[config.mk]
export PLATFORM = asap7
export DESIGN_NAME = mc_main_control
export DESIGN_NICKNAME = d
export VERILOG_FILES = /design/src/rtl/mc_main_control.sv
export SDC_FILE = /design/constraint.sdc
export NUM_CORES = 1
export LEC_CHECK = 0
export BUFFER_PORTS_ARGS = -buffer_cell BUFx4_ASAP7_75t_R
export CAP_MARGIN = 20
export CORE_MARGIN = 0.75
export CORE_UTILIZATION = 34
export CORNER = BC
export DETAILED_ROUTE_END_ITERATION = 16
export SYNTH_ARGS = -nofsm -noshare
export SYNTH_HDL_FRONTEND = slang
export SYNTH_SLANG_ARGS = --single-unit
[constraint.sdc]
# times in ps, capacitances in fF
create_clock -name clk -period 350 [get_ports clk]
set_input_delay 35 -clock clk [delete_from_list [all_inputs] [get_ports clk]]
set_output_delay 35 -clock clk [all_outputs]
set_load 1 [all_outputs]
[src/rtl/mc_main_control.sv]
// mc_main_control: multicycle MIPS main control FSM; define MC_ILLEGAL_TRAP_EN to trap illegal instructions in HALT
module mc_main_control #(
  parameter int STATE_W = 4,
  parameter int CNT_W   = 32
) (
  input  logic               clk,
  input  logic               rst_n,
  input  logic [5:0]         opcode,
  input  logic [5:0]         funct,
  input  logic               zero,
  output logic [3:0]         ALU_Control,
  output logic               ALUSrcA,
  output logic [1:0]         ALUSrcB,
  output logic               IorD,
  output logic               MemRead,
  output logic               MemWrite,
  output logic               IRWrite,
  output logic               RegWrite,
  output logic               MemtoReg,
  output logic               RegDst,
  output logic [1:0]         PCSource,
  output logic               pc_en,
  output logic               instr_done,
  output logic [CNT_W-1:0]   instr_count,
`ifdef MC_ILLEGAL_TRAP_EN
  output logic               illegal,
`endif
  output logic [STATE_W-1:0] state
);
  typedef enum logic [STATE_W-1:0] {
    FETCH    = STATE_W'(0),
    DECODE   = STATE_W'(1),
    MEM_ADDR = STATE_W'(2),
    MEM_RD   = STATE_W'(3),
    MEM_WB   = STATE_W'(4),
    MEM_WR   = STATE_W'(5),
    EXEC     = STATE_W'(6),
    R_WB     = STATE_W'(7),
    BRANCH   = STATE_W'(8),
    JUMP     = STATE_W'(9),
    ADDI_EX  = STATE_W'(10),
    ADDI_WB  = STATE_W'(11),
`ifdef MC_ILLEGAL_TRAP_EN
    HALT     = STATE_W'(12),
`endif
    IDLE     = STATE_W'(15)
  } state_t;
  localparam logic [3:0] ALU_AND = 4'b0000;
  localparam logic [3:0] ALU_OR  = 4'b0001;
  localparam logic [3:0] ALU_ADD = 4'b0010;
  localparam logic [3:0] ALU_SUB = 4'b0110;
  localparam logic [3:0] ALU_SLT = 4'b0111;
  localparam logic [3:0] ALU_NOR = 4'b1100;
`ifdef MC_ILLEGAL_TRAP_EN
  localparam state_t ILL_NXT    = HALT;
  localparam logic   RETIRE_ILL = 1'b0;
`else
  localparam state_t ILL_NXT    = FETCH;
  localparam logic   RETIRE_ILL = 1'b1;
`endif
  state_t     cur, nxt;
  logic       is_lw, is_sw, legal_op, legal_fn;
  logic [3:0] fn_alu;
  assign is_lw    = opcode == 6'h23;
  assign is_sw    = opcode == 6'h2B;
  assign legal_op = opcode inside {6'h00, 6'h23, 6'h2B, 6'h04, 6'h02, 6'h08};
  assign legal_fn = funct inside {6'h20, 6'h22, 6'h24, 6'h25, 6'h2A, 6'h27};
  assign fn_alu   = funct == 6'h22 ? ALU_SUB :
                    funct == 6'h24 ? ALU_AND :
                    funct == 6'h25 ? ALU_OR  :
                    funct == 6'h2A ? ALU_SLT :
                    funct == 6'h27 ? ALU_NOR : ALU_ADD;
  always_comb begin
    nxt         = IDLE;
    ALU_Control = ALU_ADD;
    ALUSrcA     = 1'b0;
    ALUSrcB     = 2'b00;
    IorD        = 1'b0;
    MemRead     = 1'b0;
    MemWrite    = 1'b0;
    IRWrite     = 1'b0;
    RegWrite    = 1'b0;
    MemtoReg    = 1'b0;
    RegDst      = 1'b0;
    PCSource    = 2'b00;
    pc_en       = 1'b0;
    instr_done  = 1'b0;
    case (cur)
      IDLE:     nxt = FETCH;
      FETCH: begin
        MemRead = 1'b1;
        IRWrite = 1'b1;
        ALUSrcB = 2'b01;
        pc_en   = 1'b1;
        nxt     = DECODE;
      end
      DECODE: begin
        ALUSrcB    = 2'b11;
        nxt        = opcode == 6'h00   ? EXEC     :
                     (is_lw || is_sw)  ? MEM_ADDR :
                     opcode == 6'h04   ? BRANCH   :
                     opcode == 6'h02   ? JUMP     :
                     opcode == 6'h08   ? ADDI_EX  : ILL_NXT;
        instr_done = !legal_op && RETIRE_ILL;
      end
      MEM_ADDR: begin
        ALUSrcA = 1'b1;
        ALUSrcB = 2'b10;
        nxt     = is_lw ? MEM_RD : MEM_WR;
      end
      MEM_RD: begin
        MemRead = 1'b1;
        IorD    = 1'b1;
        nxt     = MEM_WB;
      end
      MEM_WB: begin
        RegWrite   = 1'b1;
        MemtoReg   = 1'b1;
        instr_done = 1'b1;
        nxt        = FETCH;
      end
      MEM_WR: begin
        MemWrite   = 1'b1;
        IorD       = 1'b1;
        instr_done = 1'b1;
        nxt        = FETCH;
      end
      EXEC: begin
        ALUSrcA     = 1'b1;
        ALU_Control = fn_alu;
        nxt         = legal_fn ? R_WB : ILL_NXT;
        instr_done  = !legal_fn && RETIRE_ILL;
      end
      R_WB: begin
        RegWrite   = 1'b1;
        RegDst     = 1'b1;
        instr_done = 1'b1;
        nxt        = FETCH;
      end
      BRANCH: begin
        ALUSrcA     = 1'b1;
        ALU_Control = ALU_SUB;
        PCSource    = 2'b01;
        pc_en       = zero;
        instr_done  = 1'b1;
        nxt         = FETCH;
      end
      JUMP: begin
        PCSource   = 2'b10;
        pc_en      = 1'b1;
        instr_done = 1'b1;
        nxt        = FETCH;
      end
      ADDI_EX: begin
        ALUSrcA = 1'b1;
        ALUSrcB = 2'b10;
        nxt     = ADDI_WB;
      end
      ADDI_WB: begin
        RegWrite   = 1'b1;
        instr_done = 1'b1;
        nxt        = FETCH;
      end
`ifdef MC_ILLEGAL_TRAP_EN
      HALT:     nxt = HALT;
`endif
      default:  nxt = IDLE;
    endcase
  end
  always_ff @(posedge clk or negedge rst_n) begin
    if (!rst_n) begin
      cur         <= IDLE;
      instr_count <= '0;
    end else begin
      cur <= nxt;
      if (instr_done) instr_count <= instr_count + CNT_W'(1);
    end
  end
  assign state = cur;
`ifdef MC_ILLEGAL_TRAP_EN
  assign illegal = cur == HALT;
`endif
endmodule

[asap7_excerpts/config.mk]
# Some lines of asap7/config.mk
# The design's config.mk overrides what is set with ?=.
export DONT_USE_CELLS          = *x1p*_ASAP7* *xp*_ASAP7*
export DONT_USE_CELLS          += SDF* ICG*
export IO_PLACER_H             ?= M4
export IO_PLACER_V             ?= M5
export MIN_ROUTING_LAYER       ?= M2
export MIN_CLK_ROUTING_LAYER   ?= M4
export MAX_ROUTING_LAYER       ?= M7
[asap7_excerpts/tech.lef]
# Some lines of asap7/lef/asap7_tech_1x_201209.lef
LAYER M2
  TYPE ROUTING ;
  DIRECTION HORIZONTAL ;
  WIDTH 0.018 ;
  PITCH 0.045 0.036 ;
END M2
LAYER M3
  TYPE ROUTING ;
  DIRECTION VERTICAL ;
  PITCH 0.036 ;
  WIDTH 0.018 ;
END M3
LAYER M4
  TYPE ROUTING ;
  DIRECTION HORIZONTAL ;
  PITCH 0.048 ;
  WIDTH 0.024 ;
END M4
LAYER M5
  TYPE ROUTING ;
  DIRECTION VERTICAL ;
  PITCH 0.048 ;
  WIDTH 0.024 ;
END M5
LAYER M6
  TYPE ROUTING ;
  DIRECTION HORIZONTAL ;
  PITCH 0.064 ;
  WIDTH 0.032 ;
END M6
LAYER M7
  TYPE ROUTING ;
  DIRECTION VERTICAL ;
  PITCH 0.064 ;
  WIDTH 0.032 ;
  TYPE ROUTING ;
  DIRECTION VERTICAL ;
END M7
# Some lines of asap7/lef/asap7sc7p5t_28_R_1x_220121a.lef
SITE asap7sc7p5t
  CLASS CORE ;
  SIZE 0.054 BY 0.270 ;
END asap7sc7p5t
[asap7_excerpts/setRC.tcl]
# Some lines of asap7/setRC.tcl
# Resistance in kohm and capacitance in fF, per um of wire. Final timing uses extracted values instead.
set_layer_rc -layer M2 -resistance 4.62311E-02 -capacitance 1.84542E-01
set_layer_rc -layer M3 -resistance 3.63251E-02 -capacitance 1.53955E-01
set_layer_rc -layer M4 -resistance 2.03083E-02 -capacitance 1.89434E-01
set_layer_rc -layer M5 -resistance 1.93005E-02 -capacitance 1.71593E-01
set_layer_rc -layer M6 -resistance 1.18619E-02 -capacitance 1.76146E-01
set_layer_rc -layer M7 -resistance 1.25311E-02 -capacitance 1.47030E-01
set_wire_rc -signal -resistance 3.23151E-02 -capacitance 1.73323E-01
set_wire_rc -clock -resistance 5.13971E-02 -capacitance 1.44549E-01
[asap7_excerpts/cells.lib]
/* Parts of the Liberty data used for synthesis and timing (excerpt, values as in the source). It
   holds, for a selection of cell families, the type with the most instances after synthesis (run
   1). It also covers part of the worst setup path after synthesis (run 1). Some of that path's arcs
   have their delay table, in full. Units and nominal conditions, the same in each file, are given
   once. Other cells, attributes and tables are omitted. */
/* asap7/lib/NLDM/asap7sc7p5t_INVBUF_RVT_FF_nldm_220122.lib.gz */
library (asap7sc7p5t_INVBUF_RVT_FF_nldm_211120) {
  delay_model : table_lookup;
  capacitive_load_unit (1,ff);
  leakage_power_unit : "1pW";
  time_unit : "1ps";
  voltage_unit : "1V";
  input_threshold_pct_fall : 50;
  input_threshold_pct_rise : 50;
  nom_temperature : 0;
  nom_voltage : 0.77;
  output_threshold_pct_fall : 50;
  output_threshold_pct_rise : 50;
  slew_lower_threshold_pct_fall : 10;
  slew_lower_threshold_pct_rise : 10;
  slew_upper_threshold_pct_fall : 90;
  slew_upper_threshold_pct_rise : 90;
  operating_conditions (PVT_0P77V_0C) {
    process : 1;
    temperature : 0;
    voltage : 0.77;
  }
  cell (INVx1_ASAP7_75t_R) {
    area : 0.04374;
    leakage_power () {
      value : 32.6162;
    }
    pin (Y) {
      direction : output;
      function : "!A";
      max_capacitance : 46.08;
    }
    pin (A) {
      direction : input;
      capacitance : 0.683716;
      rise_capacitance : 0.683678;
      fall_capacitance : 0.683716;
    }
  }
}
/* asap7/lib/NLDM/asap7sc7p5t_SIMPLE_RVT_FF_nldm_211120.lib.gz */
library (asap7sc7p5t_SIMPLE_RVT_FF_nldm_250407) {
  lu_table_template (delay_template_7x7) {
    variable_1 : input_net_transition;
    variable_2 : total_output_net_capacitance;
  }
  cell (AND2x2_ASAP7_75t_R) {
    area : 0.08748;
    cell_leakage_power : 91.3895;
    leakage_power () {
      value : 91.3895;
    }
    pin (Y) {
      direction : output;
      function : "(A * B)";
      max_capacitance : 92.16;
    }
    pin (A) {
      direction : input;
      capacitance : 0.565527;
      rise_capacitance : 0.565527;
      fall_capacitance : 0.554236;
    }
    pin (B) {
      direction : input;
      capacitance : 0.577011;
      rise_capacitance : 0.576139;
      fall_capacitance : 0.577011;
    }
  }
  cell (OR4x1_ASAP7_75t_R) {
    area : 0.10206;
    cell_leakage_power : 68.2901;
    leakage_power () {
      value : 68.2901;
    }
    pin (Y) {
      direction : output;
      function : "(A) + (B) + (C) + (D)";
      max_capacitance : 46.08;
    }
    pin (A) {
      direction : input;
      capacitance : 0.65693;
      rise_capacitance : 0.65693;
      fall_capacitance : 0.65538;
    }
    pin (B) {
      direction : input;
      capacitance : 0.613645;
      rise_capacitance : 0.602144;
      fall_capacitance : 0.613645;
    }
    pin (C) {
      direction : input;
      capacitance : 0.612334;
      rise_capacitance : 0.599666;
      fall_capacitance : 0.612334;
    }
    pin (D) {
      direction : input;
      capacitance : 0.630443;
      rise_capacitance : 0.61667;
      fall_capacitance : 0.630443;
    }
  }
  cell (OR5x1_ASAP7_75t_R) {
    area : 0.11664;
    pin (Y) {
      direction : output;
      function : "(A) + (B) + (C) + (D) + (E)";
      max_capacitance : 46.08;
      timing () {
        related_pin : "E";
        timing_sense : positive_unate;
        timing_type : combinational;
        cell_fall (delay_template_7x7) {
          index_1 ("5, 10, 20, 40, 80, 160, 320");
          index_2 ("0.72, 1.44, 2.88, 5.76, 11.52, 23.04, 46.08");
          values ( \
            "31.5083, 34.6834, 39.835, 48.3359, 63.0679, 90.3514, 143.77", \
            "32.3439, 35.5111, 40.6736, 49.1681, 63.9006, 91.1815, 144.6", \
            "33.7983, 36.968, 42.1233, 50.6051, 65.3382, 92.6386, 146.06", \
            "36.176, 39.3605, 44.5211, 53.0345, 67.7755, 95.0875, 148.482", \
            "39.1863, 42.4702, 47.7857, 56.4203, 71.3412, 98.781, 152.188", \
            "43.464, 46.8916, 52.3713, 61.2829, 76.4368, 104.05, 157.606", \
            "50.9656, 54.6716, 60.5459, 69.905, 85.5438, 113.487, 167.243" \
          );
        }
      }
    }
    pin (A) {
      direction : input;
      capacitance : 0.56734;
      rise_capacitance : 0.56734;
      fall_capacitance : 0.565436;
    }
    pin (B) {
      direction : input;
      capacitance : 0.522478;
      rise_capacitance : 0.511084;
      fall_capacitance : 0.522478;
    }
    pin (C) {
      direction : input;
      capacitance : 0.520474;
      rise_capacitance : 0.508527;
      fall_capacitance : 0.520474;
    }
    pin (D) {
      direction : input;
      capacitance : 0.52088;
      rise_capacitance : 0.508005;
      fall_capacitance : 0.52088;
    }
    pin (E) {
      direction : input;
      capacitance : 0.561649;
      rise_capacitance : 0.547954;
      fall_capacitance : 0.561649;
    }
  }
  cell (XNOR2x1_ASAP7_75t_R) {
    area : 0.17496;
    pin (Y) {
      direction : output;
      function : "(A * B) + (!A * !B)";
      max_capacitance : 46.08;
      timing () {
        related_pin : "B";
        timing_sense : non_unate;
        timing_type : combinational;
        cell_rise (delay_template_7x7) {
          index_1 ("5, 10, 20, 40, 80, 160, 320");
          index_2 ("0.72, 1.44, 2.88, 5.76, 11.52, 23.04, 46.08");
          values ( \
            "7.48955, 9.42992, 13.1912, 20.5606, 35.1665, 64.327, 122.584", \
            "8.69749, 10.626, 14.3929, 21.7887, 36.4105, 65.5635, 123.844", \
            "10.4827, 12.7339, 16.782, 24.187, 38.8596, 68.0303, 126.346", \
            "13.1471, 15.8437, 20.5617, 28.8471, 43.7112, 72.9112, 131.223", \
            "17.0647, 20.4156, 26.1903, 36.0884, 52.9014, 82.6742, 141.003", \
            "23.2177, 27.3522, 34.4944, 46.808, 66.8938, 101.004, 160.736", \
            "32.6497, 38.0876, 47.2901, 62.5635, 87.5743, 128.546, 197.043" \
          );
        }
      }
    }
    pin (A) {
      direction : input;
      capacitance : 1.68122;
      rise_capacitance : 1.63658;
      fall_capacitance : 1.68122;
    }
    pin (B) {
      direction : input;
      capacitance : 1.69924;
      rise_capacitance : 1.68495;
      fall_capacitance : 1.69924;
    }
  }
  cell (XNOR2x2_ASAP7_75t_R) {
    area : 0.16038;
    cell_leakage_power : 154.365;
    leakage_power () {
      value : 154.365;
    }
    pin (Y) {
      direction : output;
      function : "(A * B) + (!A * !B)";
      max_capacitance : 92.16;
    }
    pin (A) {
      direction : input;
      capacitance : 1.08224;
      rise_capacitance : 1.07583;
      fall_capacitance : 1.08224;
    }
    pin (B) {
      direction : input;
      capacitance : 1.01434;
      rise_capacitance : 1.01434;
      fall_capacitance : 0.918217;
    }
  }
}
/* asap7/lib/NLDM/asap7sc7p5t_SEQ_RVT_FF_nldm_220123.lib */
library (asap7sc7p5t_SEQ_RVT_FF_nldm_220123) {
  lu_table_template (delay_template_7x7) {
    variable_1 : input_net_transition;
    variable_2 : total_output_net_capacitance;
  }
  cell (DFFASRHQNx1_ASAP7_75t_R) {
    area : 0.37908;
    leakage_power () {
      value : 190.671;
    }
    pin (QN) {
      direction : output;
      function : "IQN";
      max_capacitance : 46.08;
      timing () {
        related_pin : "CLK";
        timing_sense : non_unate;
        timing_type : rising_edge;
        cell_fall (delay_template_7x7) {
          index_1 ("5, 10, 20, 40, 80, 160, 320");
          index_2 ("0.72, 1.44, 2.88, 5.76, 11.52, 23.04, 46.08");
          values ( \
            "36.5224, 40.4407, 46.7566, 56.3899, 71.9257, 99.6584, 153.253", \
            "38.0546, 41.9779, 48.2945, 57.9249, 73.4601, 101.169, 154.744", \
            "40.8568, 44.7739, 51.0991, 60.73, 76.2625, 103.966, 157.508", \
            "45.0069, 48.9207, 55.2367, 64.8754, 80.4174, 108.155, 161.747", \
            "50.5199, 54.4289, 60.7485, 70.3828, 85.9414, 113.695, 167.257", \
            "57.7569, 61.6462, 67.9493, 77.5765, 93.1119, 120.851, 174.49", \
            "66.8251, 70.6945, 76.9778, 86.5942, 102.135, 129.85, 183.41" \
          );
        }
      }
    }
    pin (CLK) {
      direction : input;
      capacitance : 0.503152;
      rise_capacitance : 0.503152;
      fall_capacitance : 0.502958;
    }
    pin (D) {
      direction : input;
      capacitance : 0.623429;
      rise_capacitance : 0.623429;
      fall_capacitance : 0.620511;
    }
    pin (RESETN) {
      direction : input;
      capacitance : 0.802909;
      rise_capacitance : 0.802909;
      fall_capacitance : 0.800303;
    }
    pin (SETN) {
      direction : input;
      capacitance : 1.16446;
      rise_capacitance : 1.16211;
      fall_capacitance : 1.16446;
    }
    ff (IQN,IQNN) {
      clear : "!SETN";
      clocked_on : "CLK";
      next_state : "!D";
      preset : "!RESETN";
    }
  }
}
Word-level counts from Yosys, hierarchy flattened
Index checks and enable logic that the tools add are counted.
{ "op_classes": {"n_addsub": 1, "eq_ne": 23, "n_mux": 26, "n_reduce_logical": 15} }
{ "ops": {"columns": ["cell", "n"], "rows": [
  ["== test 6 bit (second input constant)", 8],
  ["two-way mux 4 bit", 10],
  ["adder 32 x 1 -> 32 bit (second input constant)", 1],
  ["one-hot mux 4 bit (7 select lines)", 1],
  ["== test 4 bit (second input constant)", 5],
  ["== test 4 x 3 -> 1 bit (second input constant)", 4],
  ["nonzero test 6 bit", 2],
  ["== test 4 x 2 -> 1 bit (second input constant)", 2],
  ["two-way mux 1 bit", 8],
  ["one-hot mux 4 bit (2 select lines)", 1],
  ["OR reduction 2 bit", 4],
  ["OR reduction 7 bit", 1],
  ["== test 6 x 2 -> 1 bit (second input constant)", 1],
  ["== test 6 x 3 -> 1 bit (second input constant)", 1],
  ["== test 6 x 4 -> 1 bit (second input constant)", 1],
  ["zero test 6 bit", 1],
  ["two-way mux 3 bit", 2],
  ["one-hot mux 2 bit (3 select lines)", 1],
  ["OR reduction 6 bit", 1],
  ["== test 4 x 1 -> 1 bit (second input constant)", 1],
  ["zero test 4 bit", 1],
  ["one-hot mux 2 bit (2 select lines)", 1],
  ["OR reduction 4 bit", 1],
  ["one-hot mux 1 bit (3 select lines)", 1],
  ["4 further kinds", 5]
]} }
{ "word_totals": {"reg_bits": 36, "inputBits": 15, "output_inout_bits": 54, "word_cells": 67} }

Depth between registers and ports, before layout
Gate-level depths: netlist (run 1).
{ "logic_depth": {"depth_word": 7, "mapped_depth": 9, "ltp_nobuf": 6} }

Worst setup path after synthesis (run 1)
OpenSTA, ideal clock, no wires.
{ "synth_path": {"path_type": "reg-to-reg", "start": "register instr_count[0]", "end": "register instr_count[31]", "setup_time_ps": 15.2, "arrival_time_ps": 236.2, "setup_slack_ps": 98.6, "stages_incl_launch_ff": 8, "path_buffers": 1, "period_less_slack_ps": 251.4, "cell_sequence": "DFFASRHQNx1 > OR5x1 > OR5x2 > OR2x2 > BUFx6f > OR3x1 > OR3x1 > XNOR2x1"} }
{ "synth_between": {"elab_chain_cells": 1} }
{ "synth_lines": {"columns": ["element", "line", "source"], "rows": [
  ["start: declaration", "24", "output logic [CNT_W-1:0] instr_count,"],
  ["start signal: assignment", "176", "if (instr_done) instr_count <= instr_count + CNT_W'(1);"],
  ["adder 32 x 1 -> 32 bit", "176", null]
]} }
No other way between the ends.
A chain may end at the register's enable or synchronous reset.

Worst setup path after layout (run 1)
{ "layout_path": {"start": "register cur[0], in the netlist state[0]", "end": "output port instr_done"} }
{ "layout_between": {"elab_chain_cells": 3} }
{ "layout_lines": {"columns": ["element", "line", "source"], "rows": [
  ["start: declaration", "61", "state_t cur, nxt;"],
  ["start signal: assignment", "175", "cur <= nxt;"],
  ["== test 4 bit / == test 4 x 3 -> 1 bit (equally long branches)", "88", "case (cur)"],
  ["OR reduction 6 bit (no source line)", null, null],
  ["one-hot mux 1 bit (3 select lines) *", "88", null],
  ["end: declaration", "23", "output logic instr_done,"]
]} }
Mark *: on every way between the ends. The rest lies on a longest branch, timed or not.

Use of the excerpt's cells after synthesis (run 1)
{ "synth_cells_by_type": {"columns": ["cell_type", "n", "total_area_um2"], "rows": [
  ["INVx1", 43, 1.881],
  ["DFFASRHQNx1", 36, 13.647],
  ["XNOR2x2", 22, 3.528],
  ["AND2x2", 18, 1.575],
  ["OR4x1", 16, 1.633],
  ["OR5x1", 12, 1.400],
  ["XNOR2x1", 7, 1.225],
  ["types not in the excerpt (27)", 90, 9.054],
  ["all cells", 244, 33.942]
]} }

Slew, load and delay along the worst setup path after synthesis (run 1)
OpenSTA, ideal clock, no wires.
{ "synth_path_start": {"path_type": "reg-to-reg", "launch_clk_at_ps": 0.0} }
{ "synth_path_arcs": {"columns": ["cell_type", "arc", "edge_in_out", "input_slew_ps", "fanout", "load_fF", "cell_delay_ps", "out_arrival_ps"], "rows": [
  ["DFFASRHQNx1", "CLK->QN", "rise->fall", 0.0, 6, 4.22, 49.7, 49.7],
  ["OR5x1", "E->Y", "fall->fall", 33.2, 5, 3.47, 45.5, 95.1],
  ["OR5x2", "E->Y", "fall->fall", 25.7, 7, 4.71, 49.0, 144.1],
  ["OR2x2", "A->Y", "fall->fall", 22.9, 1, 1.33, 20.4, 164.5],
  ["BUFx6f", "A->Y", "fall->fall", 8.0, 10, 6.38, 14.6, 179.1],
  ["OR3x1", "B->Y", "fall->fall", 8.8, 2, 1.75, 23.5, 202.6],
  ["OR3x1", "C->Y", "fall->fall", 13.6, 1, 1.70, 24.6, 227.2],
  ["XNOR2x1", "B->Y", "fall->rise", 13.6, 1, 0.62, 9.1, 236.2]
]} }
{ "synth_capture": {"arrival_time_ps": 236.2, "required_ps": 334.8, "setup_slack_ps": 98.6} }

==> flow_summary.yaml, run 1 <==
run_status:
  status: "complete, no violations"
setup_path:
  r2r-end: "instr_count[10]"
  crit_chain: "BUFx3 > OR4x1 > OR3x1 > OA211x2 > INVx1 > BUFx4"
  arrival_ps: 264
  rr_startpoint: "state[0]"
  cp.required_ps: 315
  cp-start-kind: "flip-flop"
  cp-end-kind: "output port"
  reg2regPathDepth: 6
  crit_fanout: 33
  crit_path_top_delay_cell: "OA211x2"
  rrSetupSlack_ps: 79
  crit_type: "reg -> out"
  critical-path-max-stage-delay_ps: 56
synthesis:
  syn_avg_cell_area_um2: 0.139
  synth_comb_area_leader: "simple AND/OR/NAND/NOR gates"
  synth.top_cells.by_area: "DFFASRHQNx1, XNOR2x2, INVx1"
  synth.most_common_cell: "INVx1"
  synthCells: 244
  synth_seq_area_share: 0.402
  synthTopCellsByCount: "INVx1, DFFASRHQNx1, XNOR2x2"
  synth-xor-area-share: 0.145
  synthesis.area_um2: 33.9
  yosysWarningCount: 1
  postSynth.asyncResetShare: 1.00
  yosysTopAreaCell: "DFFASRHQNx1"
  synth-main-ff-cell: "DFFASRHQNx1"
  synth_compound_area_frac: 0.0988
  synth_seq_cells: 36
  synth_adder_area_share: 0
  yosysTopAreaCellShare: 0.402
  synth-simple-area-share: 0.261
  synthDistinctLibCells: 34
final_layout:
  fillCellCount: 524
  n_antenna_cell: 0
  drive_gt1_frac: 0.410
  area_growth_pct: 31.0
  fin_nets: 363
placed_design:
  hpwlAfterDp_um: 507
  place_congestion: 0.518
  io_buffers: 68
timing:
  min_period_ps: 299
  rsz0062_at_grt: "no"
  finalSetupTns_ps: 0
  hold-worst-slack_ps: 2.23
  drv_slew: 0
  finalHoldViolCount: 0
  relSlewSlack: 0.674
  skew_ps: 3.27
  tightest_slew_ps: 104
  fmax_mhz: 3340
  setup_viol: 0
  period_share: 0.855
route:
  drtIter0Drc: 72
  viasPerCell: 6.03
  route.final.wire_length_um: 663
  wl_per_cell_um: 1.57
  vias: 2540
  drc: 0
  drtPass1Iterations: 3
  ant_nets: 0
grt:
  grtUsageTotal: 0.0622
  overflow: 0
  grt_pass1_vias: 2433
  grt_pass1_wl_um: 1110
  grt_max_degree: 37
floorplanning:
  die_h_um: 11.5
  rows: 36
  start_util: 0.351
  ioPinCount: 69
  dieArea_um2: 132
  die-width_um: 11.5
  core_area_um2: 96.6
clock_tree:
  cts_setup_buffers: 0
  clkSinkCount: 36
  cts_resized: 0
  clock_latency_ps: 38
  ctsHoldBuffers: 0
  cts_tree: "built"
  cts_buffers: 5
  clkTransAtPathRegs_ps: 25
  htree_levels: 2
  cts_root_buf: "BUFx2"
  cts_buffer_depth: 2
pwr:
  vdd_drop_max_mv: 3.39
  power.leakage_uw: 0.0286
  powerDensity_mw_per_mm2: 14100
hold_path:
  hp-class: "in -> async"
run:
  drv_cap: 0
[critical path, delay by kind of cell (launching register included)]
kind	cells	cell delay, ps
compound gates	1	56
buf+inv	3	60
flops	1	41
simple gates	2	59
[area by class of cell]
cell class | instances | area, µm² | share of cell area
tap | 72 | 2.10 | 0.0472
clock buffer | 8 | 0.685 | 0.0154
inverter | 46 | 2.06 | 0.0462
sequential | 36 | 13.6 | 0.307
timing repair buffer | 72 | 7.29 | 0.164
multi-input combinational | 151 | 17.1 | 0.385
tie | 36 | 1.57 | 0.0354
[state kept, by name (all words and copies together), names as in the netlist]
signal       count
instr_count     32
state            4
[per-stage QoR]
step                setup WS (ps)  power [µW]  std cells   util  cell area (µm²)
floorplan                    98.6         447        279      -             35.5
global placement             84.5         542        413  0.453             43.8
detailed placement           83.7         542        413  0.453             43.8
CTS                          51.7         629        421  0.460             44.5
global route                 42.4         649        421  0.460             44.5
finish                       50.9         625        421  0.460             44.5
[cells by family (layout without fill, tap and decap cells)]
| logic type | count (synthesis) | count (layout) |
|---|---|---|
| and+or+nand+nor | 91 | 91 |
| xor gates and xnor gates | 30 | 30 |
| buffers and inverters | 56 | 126 |
| AOI/OAI and AO/OA | 30 | 30 |
| DFF | 36 | 36 |
| other | 1 | 36 |
[metal layers]
layer,vias up,GRT usage,routed length (µm),share of wire
M1,985,-,-,-
M2,1391,0.139,268,0.40
M3,113,0.126,328,0.49
M4,51,0.0186,32,0.048
M5,0,0.0203,33,0.050
M6,0,0,0,0
M7,-,0,0,0
[worst max path at each step]
stage                   startpoint              end  slack (ps)
floorplan           instr_count[0]  instr_count[31]          99
global placement          state[0]  instr_count[10]          85
detailed placement        state[0]  instr_count[10]          84
CTS                       state[0]       instr_done          52
global route              state[0]       instr_done          42
finish                    state[0]       instr_done          51
[cell usage in the layout (no fill, tap or decap), drive strengths merged]
master,n
AND2,18
AND3,10
AND4,2
AO21,9
AO221,1
AO32,2
AOI21,1
AOI211,2
AOI22,1
BUF,80
DFFASRHQN,36
INV,46
NAND2,1
NAND3,1
NOR2,5
OA21,4
OA211,4
OAI21,6
OR2,5
OR3,18
OR4,18
OR5,13
TIEHI,36
XNOR2,29
XOR2,1
[where the power goes]
part	switching, µW	internal [µW]	leakage (µW)	total [µW]
Clock	49.7	39.3	0.000457	89.0
Combinational	142	174	0.0238	317
Sequential	35.3	184	0.00441	219
Note: power is estimated with default switching activity, not from simulation.
==> run 2, diff against run 1 <==
==> constraint.sdc (replaced) <==
# times in ps, capacitances in fF
create_clock -name clk -period 350 [get_ports clk]
set_input_delay 105 -clock clk [delete_from_list [all_inputs] [get_ports clk]]
set_output_delay 105 -clock clk [all_outputs]
set_load 1 [all_outputs]
==> flow_summary.yaml, run 2 (synthesized netlist as in run 1, its figures left out) <==
grt:
  grt_pass1_vias: 2522
  grt_pass1_wl_um: 1110
  grt_max_degree: 37
  overflow: 0
  grtUsageTotal: 0.0632
clock_tree:
  htree_levels: 2
  clock_latency_ps: 38
  ctsHoldBuffers: 0
  clkSinkCount: 36
  cts_resized: 0
  cts_root_buf: "BUFx2"
  cts_buffers: 5
  clkTransAtPathRegs_ps: 23
  cts_buffer_depth: 2
  cts_tree: "built"
final_layout:
  final_common_cell: "BUFx4"
  fin_util: 0.464
  n_antenna_cell: 0
  design_area_um2: 44.8
  area_growth_pct: 32.1
  final_cell_mix: "BUFx4, INVx1, DFFASRHQNx1, TIEHIx1, XNOR2x2"
  fin_nets: 367
  largest-register: "instr_count"
  drive_gt1_frac: 0.415
  largest_reg_flops: 32
setup_path:
  cp-end-kind: "output port"
  critical-path-max-stage-delay_ps: 30
  cp.required_ps: 245
  crit_top_cell: "BUFx4"
  crit_fanout: 7
  crit_type: "in -> out"
  crit_chain: "BUFx4 > XNOR2x2 > AOI211x1 > OR3x1 > OA211x2 > INVx1 > BUFx4"
  crit_path_top_delay_cell: "OA211x2"
  cp-start-kind: "primary input"
  arrival_ps: 239
pwr:
  powerDensity_mw_per_mm2: 14200
  p_switching_uw: 228
  p_int_uw: 408
  p_clk_frac: 0.148
  power.leakage_uw: 0.0291
  comb_power_share: 0.500
  swShare: 0.359
  vdd_drop_max_mv: 4.32
  p_seq_frac: 0.352
timing:
  fmax_mhz: 2910
  finalHoldViolCount: 0
  tightest_slew_ps: 75.0
  drv_slew: 0
  setup_viol: 0
  relSlewSlack: 0.766
  skew_ps: 3.15
  setup_ws_ps: 5.77
  min_period_ps: 344
  period_share: 0.984
  rsz0062_at_grt: "no"
  finalSetupTns_ps: 0
  hold-worst-slack_ps: 42.3
floorplanning:
  ioPinCount: 69
  rows: 36
  die-width_um: 11.5
  dieArea_um2: 132
  die_h_um: 11.5
  start_util: 0.351
  core_area_um2: 96.6
placed_design:
  hpwlAfterDp_um: 509
  io_buffers: 68
  place_congestion: 0.512
  place_area_um2: 44.0
  dp_slack_ps: 5.46
route:
  ant_nets: 0
  drtIter0Drc: 33
  drtPass1Iterations: 4
  wl_per_cell_um: 1.58
  viasPerCell: 6.00
  drc: 0
  route.final.wire_length_um: 671
  vias: 2543
run_status:
  status: "complete, no violations"
run:
  drv_cap: 0
hold_path:
  hp-class: "reg -> reg"
==> run 2: changes by cell type in the layout (fill, tap and decap cells not counted) <==
cell,delta
BUFx3,+4
BUFx8,+1
BUFx2,-2
==> run 2: cell type report <==
class | instances | area (µm²)
Inverter | 46 | 2.06
Timing Repair Buffer | 76 | 7.64
Sequential cell | 36 | 13.6
Tap cell | 72 | 2.10
Multi-Input combinational cell | 151 | 17.1
Fill cell | 548 | 51.7
Tie cell | 36 | 1.57
Clock buffer | 7 | 0.714
==> run 2: what timing repair did <==
item | 4_1_cts | 5_1_grt
hold endpoints to repair | 0 | 0
setup buffers | 0 | 2
setup endpoints to repair | 0 | 1
==> run 2: per-layer routing <==
| metal | part of all wire | global-route usage | up-vias | wire, µm |
|---|---|---|---|---|
| M1 | - | - | 993 | - |
| M2 | 0.39 | 0.134 | 1373 | 259 |
| M3 | 0.51 | 0.132 | 124 | 340 |
| M4 | 0.063 | 0.0214 | 53 | 42 |
| M5 | 0.045 | 0.0206 | 0 | 30 |
| M6 | 0 | 0 | 0 | 0 |
| M7 | 0 | 0 | - | 0 |
==> run 2: critical path: cells and delay by family <==
kind / cells / cell delay [ps]
AND/OR/NAND/NOR: 1 / 23
buffers and inverters: 3 / 43
AO/OA/AOI/OAI: 2 / 45
XOR/XNOR: 1 / 22
==> run 2: path summary, 6_finish.rpt <==
kind / start / to / slack [ps] / depth (start not counted)
min in group asynchronous: rst_n / instr_count[24] / 75 / 1
min: instr_count[31] / instr_count[31] / 42 / 2
min reg2reg: instr_count[31] / instr_count[31] / 42 / 2
max in group asynchronous: rst_n / state[2] / 230 / 1
max reg2reg: state[2] / instr_count[10] / 74 / 8
max: opcode[3] / instr_done / 6 / 7
==> run 2: power groups by stage <==
stage	clock network (µW)	logic (µW)	registers, µW
6_report	94.1	318	224
5_1_grt	99.8	334	228
4_1_cts	95.7	319	224
3_5_place_dp	0	319	229
3_3_place_gp	0	318	229
2_1_floorplan	0	226	221
==> run 2: through the flow <==
step | cells | total power (µW)
finish | 424 | 636
global route | 424 | 661
CTS | 422 | 639
detailed placement | 415 | 548
global placement | 415 | 546
floorplan | 279 | 447
